[src/rtl/dma_copy_channel.sv]
// dma_copy_channel: block copy engine on the dma_req / dma_busynready handshake.
// Each byte is one read transfer followed by one write transfer, issued either
// one-shot (request released between transfers, with a gap after each write)
// or as a burst (request held high across transfers, last write one-shot).
module dma_copy_channel #(
  parameter int ADDR_W     = 21,
  parameter int LEN_W      = 16,
  parameter int GAP_CYCLES = 2,
  parameter bit SRC_FIXED  = 1'b0,
  parameter bit DST_FIXED  = 1'b0
) (
  input  logic              clk,
  input  logic              rst_n,
  input  logic              start,
  input  logic [ADDR_W-1:0] src_addr,
  input  logic [ADDR_W-1:0] dst_addr,
  input  logic [LEN_W-1:0]  len,
  input  logic              burst,
  input  logic              abort,
  output logic              busy,
  output logic              done,
  output logic              aborted,
  output logic [LEN_W-1:0]  remaining,
  output logic              dma_req,
  output logic              dma_rnw,
  output logic [ADDR_W-1:0] dma_addr,
  output logic [7:0]        dma_wd,
  input  logic [7:0]        dma_rd,
  input  logic              dma_busynready
);

  typedef enum logic [2:0] {S_IDLE, S_RD, S_WR, S_GAP, S_DONE} state_t;

  state_t            state_q, state_d;
  logic [ADDR_W-1:0] src_q, src_d;
  logic [ADDR_W-1:0] dst_q, dst_d;
  logic [ADDR_W-1:0] addr_q, addr_d;
  logic [LEN_W-1:0]  rem_q, rem_d;
  logic [7:0]        wd_q, wd_d;
  logic [3:0]        gap_q, gap_d;
  logic              burst_q, burst_d;
  logic              abort_q, abort_d;
  logic              aborted_q, aborted_d;
  logic              busy_q, busy_d;
  logic              done_q, done_d;
  logic              req_q, req_d;
  logic              rnw_q, rnw_d;
  logic              out_q, out_d;
  logic              bnr_prev_q;

  logic              accept;
  logic              completion;
  logic              last_wr;
  logic              gap_end;
  logic              abort_hit;
  logic [LEN_W-1:0]  rem_dec;

  // Handshake edges are judged against the previous sample of dma_busynready.
  assign accept     = req_q && !bnr_prev_q && dma_busynready;
  assign completion = out_q && bnr_prev_q && !dma_busynready;
  assign last_wr    = (rem_q == LEN_W'(1));
  assign abort_hit  = abort_q || abort;
  // Saturating decrement so the counter can never wrap below zero.
  assign rem_dec    = (rem_q != '0) ? rem_q - LEN_W'(1) : '0;
  // With GAP_CYCLES=0 this is true immediately, still leaving one idle cycle.
  assign gap_end    = ({1'b0, gap_q} + 5'd1) >= 5'(GAP_CYCLES);

  assign busy      = busy_q;
  assign done      = done_q;
  assign aborted   = aborted_q;
  assign remaining = rem_q;
  assign dma_req   = req_q;
  assign dma_rnw   = rnw_q;
  assign dma_addr  = addr_q;
  assign dma_wd    = wd_q;

  // Next-state and registered-output computation for the copy sequencer.
  always_comb begin
    state_d   = state_q;
    src_d     = src_q;
    dst_d     = dst_q;
    addr_d    = addr_q;
    rem_d     = rem_q;
    wd_d      = wd_q;
    gap_d     = gap_q;
    burst_d   = burst_q;
    abort_d   = abort_q;
    aborted_d = aborted_q;
    busy_d    = busy_q;
    done_d    = 1'b0;
    req_d     = req_q;
    rnw_d     = rnw_q;
    out_d     = out_q;

    if (accept) begin
      out_d = 1'b1;
    end
    if (completion) begin
      out_d = 1'b0;
    end

    case (state_q)
      S_IDLE: begin
        if (start) begin
          src_d     = src_addr;
          dst_d     = dst_addr;
          burst_d   = burst;
          rem_d     = len;
          abort_d   = 1'b0;
          aborted_d = 1'b0;
          if (len == '0) begin
            done_d = 1'b1;
          end else begin
            state_d = S_RD;
            busy_d  = 1'b1;
            req_d   = 1'b1;
            rnw_d   = 1'b1;
            addr_d  = src_addr;
          end
        end
      end

      S_RD: begin
        if (abort) begin
          abort_d = 1'b1;
        end
        if (accept && !burst_q) begin
          req_d = 1'b0;
        end
        if (completion) begin
          wd_d    = dma_rd;
          src_d   = SRC_FIXED ? src_q : src_q + ADDR_W'(1);
          state_d = S_WR;
          req_d   = 1'b1;
          rnw_d   = 1'b0;
          addr_d  = dst_q;
        end
      end

      S_WR: begin
        if (abort) begin
          abort_d = 1'b1;
        end
        // A write known to be the final one is released once accepted so a
        // burst never leaves a stray request behind.
        if ((accept || out_q) && (!burst_q || last_wr || abort_q)) begin
          req_d = 1'b0;
        end
        if (completion) begin
          dst_d = DST_FIXED ? dst_q : dst_q + ADDR_W'(1);
          rem_d = rem_dec;
          if ((rem_dec == '0) || abort_hit) begin
            state_d   = S_DONE;
            req_d     = 1'b0;
            busy_d    = 1'b0;
            done_d    = 1'b1;
            aborted_d = abort_hit;
          end else if (burst_q) begin
            state_d = S_RD;
            req_d   = 1'b1;
            rnw_d   = 1'b1;
            addr_d  = src_q;
          end else begin
            state_d = S_GAP;
            req_d   = 1'b0;
            gap_d   = 4'd0;
          end
        end
      end

      S_GAP: begin
        if (abort) begin
          abort_d = 1'b1;
        end
        if (gap_end) begin
          state_d = S_RD;
          req_d   = 1'b1;
          rnw_d   = 1'b1;
          addr_d  = src_q;
        end else begin
          gap_d = gap_q + 4'd1;
        end
      end

      S_DONE: begin
        state_d = S_IDLE;
      end

      default: begin
        state_d = S_IDLE;
      end
    endcase
  end

  // State registers with synchronous active-low reset.
  always_ff @(posedge clk) begin
    if (!rst_n) begin
      state_q    <= S_IDLE;
      src_q      <= '0;
      dst_q      <= '0;
      addr_q     <= '0;
      rem_q      <= '0;
      wd_q       <= '0;
      gap_q      <= '0;
      burst_q    <= 1'b0;
      abort_q    <= 1'b0;
      aborted_q  <= 1'b0;
      busy_q     <= 1'b0;
      done_q     <= 1'b0;
      req_q      <= 1'b0;
      rnw_q      <= 1'b1;
      out_q      <= 1'b0;
      bnr_prev_q <= 1'b0;
    end else begin
      state_q    <= state_d;
      src_q      <= src_d;
      dst_q      <= dst_d;
      addr_q     <= addr_d;
      rem_q      <= rem_d;
      wd_q       <= wd_d;
      gap_q      <= gap_d;
      burst_q    <= burst_d;
      abort_q    <= abort_d;
      aborted_q  <= aborted_d;
      busy_q     <= busy_d;
      done_q     <= done_d;
      req_q      <= req_d;
      rnw_q      <= rnw_d;
      out_q      <= out_d;
      bnr_prev_q <= dma_busynready;
    end
  end

endmodule

[config.mk]
export PLATFORM = ihp-sg13g2
export DESIGN_NAME = dma_copy_channel
export DESIGN_NICKNAME = d
export VERILOG_FILES = /design/src/rtl/dma_copy_channel.sv
export SDC_FILE = /design/constraint.sdc
export NUM_CORES = 1
export LEC_CHECK = 0
export ABC_AREA = 1
export BUFFER_PORTS_ARGS = -buffer_cell sg13g2_buf_2
export CAP_MARGIN = 20
export CORE_ASPECT_RATIO = 0.9
export CORE_MARGIN = 22
export CORE_UTILIZATION = 50
export CTS_CLUSTER_SIZE = 7
export DETAILED_ROUTE_END_ITERATION = 8
export GPL_ROUTABILITY_DRIVEN = 0
export MAX_ROUTING_LAYER = Metal4
export PLACE_DENSITY = 0.89
export RECOVER_POWER = 25
export SYNTH_ARGS = -nofsm -noshare
export SYNTH_HDL_FRONTEND = slang
export SYNTH_SLANG_ARGS = --single-unit
[constraint.sdc]
create_clock -name clk -period 1.65 [get_ports clk]
set_input_delay 0.2475 -clock clk [delete_from_list [all_inputs] [get_ports clk]]
set_output_delay 0.2475 -clock clk [all_outputs]
set_load 0.005 [all_outputs]
==> results of run 1 <==
==> per-stage QoR <==
| step | utilization (%) | area [um^2] |
|---|---|---|
| 3_5_place_dp | 61.2 | 13300 |
| 6_report | 68.0 | 14800 |
| 2_1_floorplan | - | 11800 |
| 5_1_grt | 68.0 | 14800 |
| 4_1_cts | 67.8 | 14800 |
| 3_3_place_gp | 61.2 | 13300 |
==> placed cells by master, fill, tap and decap left out, types with 2 or more instances in the layout <==
| cell type | netlist | final |
|---|---|---|
| a21oi_1 | 106 | 99 |
| a22oi_1 | 6 | 6 |
| tiehi | 1 | 103 |
| inv_2 | 2 | 7 |
| nand3_1 | 19 | 19 |
| nor2b_1 | 10 | 8 |
| or2_2 | 2 | 2 |
| dfrbpq_1 | 103 | 97 |
| o21ai_1 | 96 | 96 |
| inv_1 | 87 | 91 |
| buf_2 | 0 | 116 |
| nor2b_2 | 3 | 5 |
| xnor2_1 | 7 | 7 |
| nand4_1 | 9 | 9 |
| nand3b_1 | 2 | 2 |
| nor3_1 | 8 | 8 |
| nor2_2 | 4 | 13 |
| buf_8 | 14 | 11 |
| dfrbpq_2 | 0 | 6 |
| a21oi_2 | 1 | 8 |
| a221oi_1 | 48 | 48 |
| nand2_1 | 66 | 58 |
| nor3_2 | 6 | 6 |
| nand2b_1 | 14 | 14 |
| nor2_1 | 65 | 56 |
| buf_16 | 0 | 19 |
| nand2_2 | 8 | 16 |
| and3_1 | 5 | 5 |
| a21o_1 | 7 | 7 |
| buf_1 | 29 | 179 |
| and2_1 | 2 | 2 |
| nor4_1 | 7 | 7 |
| xor2_1 | 5 | 5 |
==> synthesized netlist by cell type (2+ instances only) <==
| master | instances | area (um^2) |
|---|---|---|
| and3_1 | 5 | 63.5 |
| nor4_1 | 7 | 76.2 |
| a21o_1 | 7 | 88.9 |
| or2_2 | 2 | 21.8 |
| nor3_1 | 8 | 72.6 |
| xnor2_1 | 7 | 102 |
| nand3b_1 | 2 | 25.4 |
| a21oi_1 | 106 | 962 |
| inv_4 | 2 | 21.8 |
| nor2b_2 | 3 | 38.1 |
| nand2b_1 | 14 | 127 |
| buf_1 | 29 | 210 |
| nor2_2 | 4 | 43.5 |
| xor2_1 | 5 | 72.6 |
| inv_2 | 2 | 14.5 |
| inv_1 | 87 | 474 |
| and2_1 | 2 | 18.1 |
| o21ai_1 | 96 | 871 |
| nand4_1 | 9 | 98.0 |
| nand3_1 | 19 | 172 |
| buf_4 | 4 | 58.1 |
| dfrbpq_1 | 103 | 5050 |
| buf_8 | 14 | 330 |
| nand2_1 | 66 | 479 |
| a221oi_1 | 48 | 697 |
| nor3_2 | 6 | 98.0 |
| a22oi_1 | 6 | 65.1 |
| nor2_1 | 65 | 472 |
| nor2b_1 | 10 | 90.7 |
| nand2_2 | 8 | 87.1 |
==> where the power goes <==
group	switching (mW)	internal (mW)	total (mW)
Clock	0.788	1.51	2.30
Combinational	1.92	1.51	3.43
Sequential	0.311	4.22	4.54
Total	3.02	7.24	10.3
==> path summary, 6_finish.rpt <==
kind	startpoint	end	slack, ps
worst max-delay path	remaining[1]	dma_addr[7]	-300
worst min-delay path	dma_rd[2]	dma_wd[2]	110
worst max register to register	remaining[1]	dma_addr[7]	-300
worst min register to register	gap_q[1]	gap_q[1]	290
==> registers in the layout, summed over array words and instances, names as in the netlist <==
name	count
gap_q	4
aborted	1
dma_req	1
abort_q	1
dma_wd	8
out_q	1
remaining	16
dma_addr	21
bnr_prev_q	1
done	1
state_q	3
dst_q	21
src_q	21
busy	1
burst_q	1
dma_rnw	1
==> area by class of cell <==
cell class	instances	area (um^2)
fill	1035	6990
sequential	103	5060
multi-input combinational	506	4960
timing repair buffer	303	2690
clock buffer	23	793
tie	103	748
inverter	91	526
clock inverter	9	49.0
==> tightest hold or removal path: stages <==
cell     delay [ps]
buf_2            60
inv_1            30
a21oi_1          40
==> logic make-up after synthesis <==
| group | after synthesis | synth area share, % |
|---|---|---|
| XOR/XNOR | 12 | 1.58 |
| AO/OA/AOI/OAI | 264 | 24.5 |
| AND/OR/NAND/NOR | 230 | 18.0 |
| other | 1 | 0.0659 |
| buffers and inverters | 138 | 10.1 |
| flip-flops | 103 | 45.8 |
==> metal layers <==
| layer | global-route usage (%) | share of wire (%) | wire length (um) | vias to the layer above |
|---|---|---|---|---|
| Metal1 | - | - | - | 3343 |
| Metal2 | 28.0 | 50 | 14900 | 3106 |
| Metal3 | 15.5 | 40 | 12000 | 438 |
| Metal4 | 1.69 | 9.4 | 2810 | 0 |
| Metal5 | - | 0 | 0 | - |
==> repair_timing <==
item	CTS	global route
endpoints found under the setup margin	39	76
pin swaps	13	31
setup buffers	71	21
gates resized for setup	17	45
hold endpoints to repair	0	0
==> impl_results.md, run 1 <==
* Status: finished, violations left
* Failing checks: max-fanout violations, negative setup slack
* Synth Flop Type: dfrbpq_1
* Post-Syn Instances at 748
* Fin crit share at 118%
* Drt pass-1 iters at 5
* Wire per inst at 26.1 um
* Placed Cells at 1056
* Non-Filler Instances at 1138
* Post-route setup TNS at -8470 ps
* All-Layer GR Usage at 15.1%
* Detailed Place HPWL at 21.1 mm
* Clock sink total at 103
* # rows at 37
* Fin worst setup slack at -298 ps
* Port Buffers at 121
* Worst stage delay on the critical path at 180 ps
* Final hold viol count at 0
* CTS root buffer: buf_8
* Clk slew on worst S/H paths at 30 ps
* Die footprint at 37100 um^2
* First-pass GRT wire length at 45.7 mm
* Initial antenna violation count at 0
* CP Launch Type: flip-flop
* Crit-path cells: nor2_2 -> nand4_1 -> nor3_2 -> nand2_2 -> nor2_2 -> buf_2 -> nor2_2 -> nor2b_2 -> nand3_1 -> o21ai_1 -> nand2_1 -> nand2_2 -> nand2_2 -> nand2_2 -> inv_8 -> buf_8 -> buf_16 -> o21ai_1 -> a21oi_1
* H-tree depth at 4
* Io pins at 122
* Hold buffer count at CTS at 0
* CP arrival at 2130 ps
* Vias in the first global route at 6810
* Final ANT Viol Nets at 0
* Final net count at 1197
* Total gr overflow at 0
* Clk Latency, worst-skew pair at 300 ps
* Hold Slack at 111 ps
* P_leak at 539 nW
* Yosys reg bits at 103
* Post-synthesis sequential area ratio at 45.8%
* Area Overhead vs Synth at 34.6%
* Post-route DRC violation count at 0
* Horiz. Die Dim at 200 um
* Worst path slowest cell: dfrbpq_2
* Tmin final at 1950 ps
* Core area at 21800 um^2
* Ant. Diodes at 0
* Largest net degree at the start of global routing at 17
* Overall power at 10.3 mW
* Dpl ws at -125 ps
* Library cells used by synthesis at 32
* Post-Syn Area per Cell at 14.7 um^2
* Proportion of layout cells with a drive suffix above 1 at 18.6%
* CP dominant cell by count: nand2_2
* WP data required at 1830 ps
* Critical path type: reg -> reg
* Final WL at 29.7 mm
* YS warnings at 1
* Final setup fails at 44
* Num tapcells at 0
* Mapped Area at 11000 um^2
* Unrepaired setup endpoints after global routing: true
* Vias post-DR at 6887
* Cts bufs inserted at 17
* Pins over their fanout limit at 1
* Cell count along the critical path at 19
* Starting density of the core at 50.5%
* Slew Limit Fails at 0
* Die H at 185 um
* Classification of the worst-slack hold path: in -> reg
* Worst vdd ir at 22.0 mV
* Relative slew slack at 85.4%
* CP Capture Type: flip-flop
* Iteration-0 DRC Markers at 589
* CP Buf/Inv Count at 4
* Clock buffer depth at 2
* Reg2reg path depth at 19
* Maximum fanout along the worst path at 8
* Clock skew at 4.88 ps
* Upper clock frequency limit at 513 MHz
* Vias per cell at 6.05
* Transition time of the tightest slew-check pin at 366 ps
* Max cap viols at 0
* CTS tree: built
* Delay-heaviest family, CP: simple AND/OR/NAND/NOR gates
* PwrDens at 692 nW/um^2
* Hold path cells at 3
(Power assumes the default switching activity.)
==> run 2, diff against run 1 <==
Settings changed: SETUP_SLACK_MARGIN set to 0.4.
==> impl_results.md, run 2 (synthesis results as in run 1) <==
* Failing checks: max-fanout violations, negative setup slack (unchanged)
* Largest net degree at the start of global routing at 17 (unchanged)
* Ant. Diodes at 0 (unchanged)
* Tmin final at 1950 ps (about the same)
* Fin worst setup slack at -301 ps (was -298 ps)
* Final WL at 30.0 mm (was 29.7 mm)
* Transition time of the tightest slew-check pin at 311 ps (was 366 ps)
* Horiz. Die Dim at 200 um (unchanged)
* Relative slew slack at 87.6% (was 85.4%)
* Vias per cell at 6.01 (was 6.05)
* All-Layer GR Usage at 14.4% (was 15.1%)
* Maximum fanout along the worst path at 7 (was 8)
* Placed Cells at 1065 (was 1056)
* CP arrival at 2120 ps (was 2130 ps)
* Most frequent cells in the layout: buf_1 (190), buf_2 (139), tiehi (103) (was buf_1 (179), buf_2 (116), tiehi (103))
* Unrepaired setup endpoints after global routing: true (unchanged)
* Final hold viol count at 0 (unchanged)
* Commonest non-fill, non-tap cell in the layout: buf_1 (unchanged)
* Final Cell Area at 15300 um^2 (was 14800 um^2)
* Hold buffer count at CTS at 0 (unchanged)
* Port Buffers at 121 (unchanged)
* Clock skew at 5.94 ps (was 4.88 ps)
* Wire per inst at 25.5 um (was 26.1 um)
* PwrDens at 666 nW/um^2 (was 692 nW/um^2)
* Proportion of layout cells with a drive suffix above 1 at 23.2% (was 18.6%)
* Slew Limit Fails at 0 (unchanged)
* Vias in the first global route at 6581 (was 6810)
* Vias post-DR at 7090 (was 6887)
* Clk slew on worst S/H paths at 30 ps (about the same)
* Total gr overflow at 0 (unchanged)
* CTS root buffer: buf_8 (unchanged)
* Detailed Place HPWL at 21.5 mm (was 21.1 mm)
* Post-route setup TNS at -11540 ps (was -8470 ps)
* Worst vdd ir at 6.93 mV (was 22.0 mV)
* Initial antenna violation count at 0 (unchanged)
* P_leak at 523 nW (was 539 nW)
* Final ANT Viol Nets at 0 (unchanged)
* Critical path type: reg -> reg (unchanged)
* Drt pass-1 iters at 5 (unchanged)
* Overall power at 10.2 mW (was 10.3 mW)
* Dpl ws at -202 ps (was -125 ps)
* Non-Filler Instances at 1179 (was 1138)
* CTS tree: built (unchanged)
* # rows at 37 (unchanged)
* Num tapcells at 0 (unchanged)
* Fin crit share at 118% (about the same)
* Die footprint at 37100 um^2 (unchanged)
* Final net count at 1239 (was 1197)
* Post-route DRC violation count at 0 (unchanged)
* Io pins at 122 (unchanged)
* CP Capture Type: flip-flop (unchanged)
* Clk Latency, worst-skew pair at 300 ps (about the same)
* Core area at 21800 um^2 (unchanged)
* WP data required at 1820 ps (was 1830 ps)
* Status: finished, violations left (unchanged)
* Classification of the worst-slack hold path: in -> reg (unchanged)
* Pins over their fanout limit at 1 (unchanged)
* H-tree depth at 4 (unchanged)
* Die H at 185 um (unchanged)
* Upper clock frequency limit at 513 MHz (about the same)
* Clock sink total at 103 (unchanged)
* Final setup fails at 55 (was 44)
* Max cap viols at 0 (unchanged)
* First-pass GRT wire length at 44.0 mm (was 45.7 mm)
* Cts bufs inserted at 17 (unchanged)
* Area Overhead vs Synth at 39.2% (was 34.6%)
* Iteration-0 DRC Markers at 511 (was 589)
* CP Launch Type: flip-flop (unchanged)
* Fillers at 957 (was 1035)
* Starting density of the core at 50.5% (unchanged)
* Clock buffer depth at 2 (unchanged)
* Placed Instance Area at 13400 um^2 (was 13300 um^2)
## run 2: cell count changes in the layout (fill, tap and decap cells not counted), sizes merged
| cell | previous run | this run |
|---|---|---|
| buf | 326 | 367 |
## run 2: critical path, cell delays in order (launching register included)
cell      delay [ps]
dfrbpq_2         190
nor2_2            70
nand4_1          170
nor3_2           170
nand2_2          110
nor2_2           100
nand3_1          130
nand2_1           70
and2_1           110
inv_2             40
o21ai_1           90
nand2_1           90
nand2_2           60
nand2_2           60
nand2_2           70
inv_8             60
buf_2            110
o21ai_1           90
a21oi_1           50
## run 2: through the flow
step	util, %	hold WS, ps
after floorplan	-	264
after global placement	61.4	276
after detailed placement	61.4	279
after CTS	68.5	102
after global routing	70.3	103
final	70.3	114
## run 2: cell type report
class	instances	area (um^2)	share of cell area (%)
clock buffers	22	786	5.12
clock inverters	9	49.0	0.319
inverters	91	561	3.66
multi-input cells	506	5070	33.0
flip-flops and latches	103	5060	33.0
tie cells	103	748	4.88
repair buffers	345	3070	20.0
## run 2: where the power goes
part / switching, mW / internal, mW
Clock: 0.769 / 1.50
Sequential: 0.305 / 4.22
Combinational: 1.95 / 1.46
## run 2: final timing paths
| kind | from | endpoint | slack, ps | cells after the start |
|---|---|---|---|---|
| worst max register to register | remaining[0] | dma_addr[5] | -300 | 18 |
| worst max-delay path | remaining[0] | dma_addr[5] | -300 | 18 |
| worst min register to register | gap_q[1] | gap_q[1] | 280 | 1 |
| worst min-delay path | dma_rd[2] | dma_wd[2] | 110 | 3 |
## run 2: repair_timing
action / 4_1_cts / 5_1_grt
gates cloned: 0 / 0
setup buffers: 56 / 27
pin swaps: 22 / 39
endpoints found under the setup margin: 97 / 96
gates resized for setup: 70 / 53
## run 2: layer usage
| layer | up-vias | GRT usage [%] | routed length [um] |
|---|---|---|---|
| Metal5 | - | - | 0 |
| Metal4 | 0 | 0.268 | 2300 |
| Metal3 | 445 | 15.1 | 12100 |
| Metal2 | 3219 | 27.5 | 15600 |
| Metal1 | 3426 | - | - |
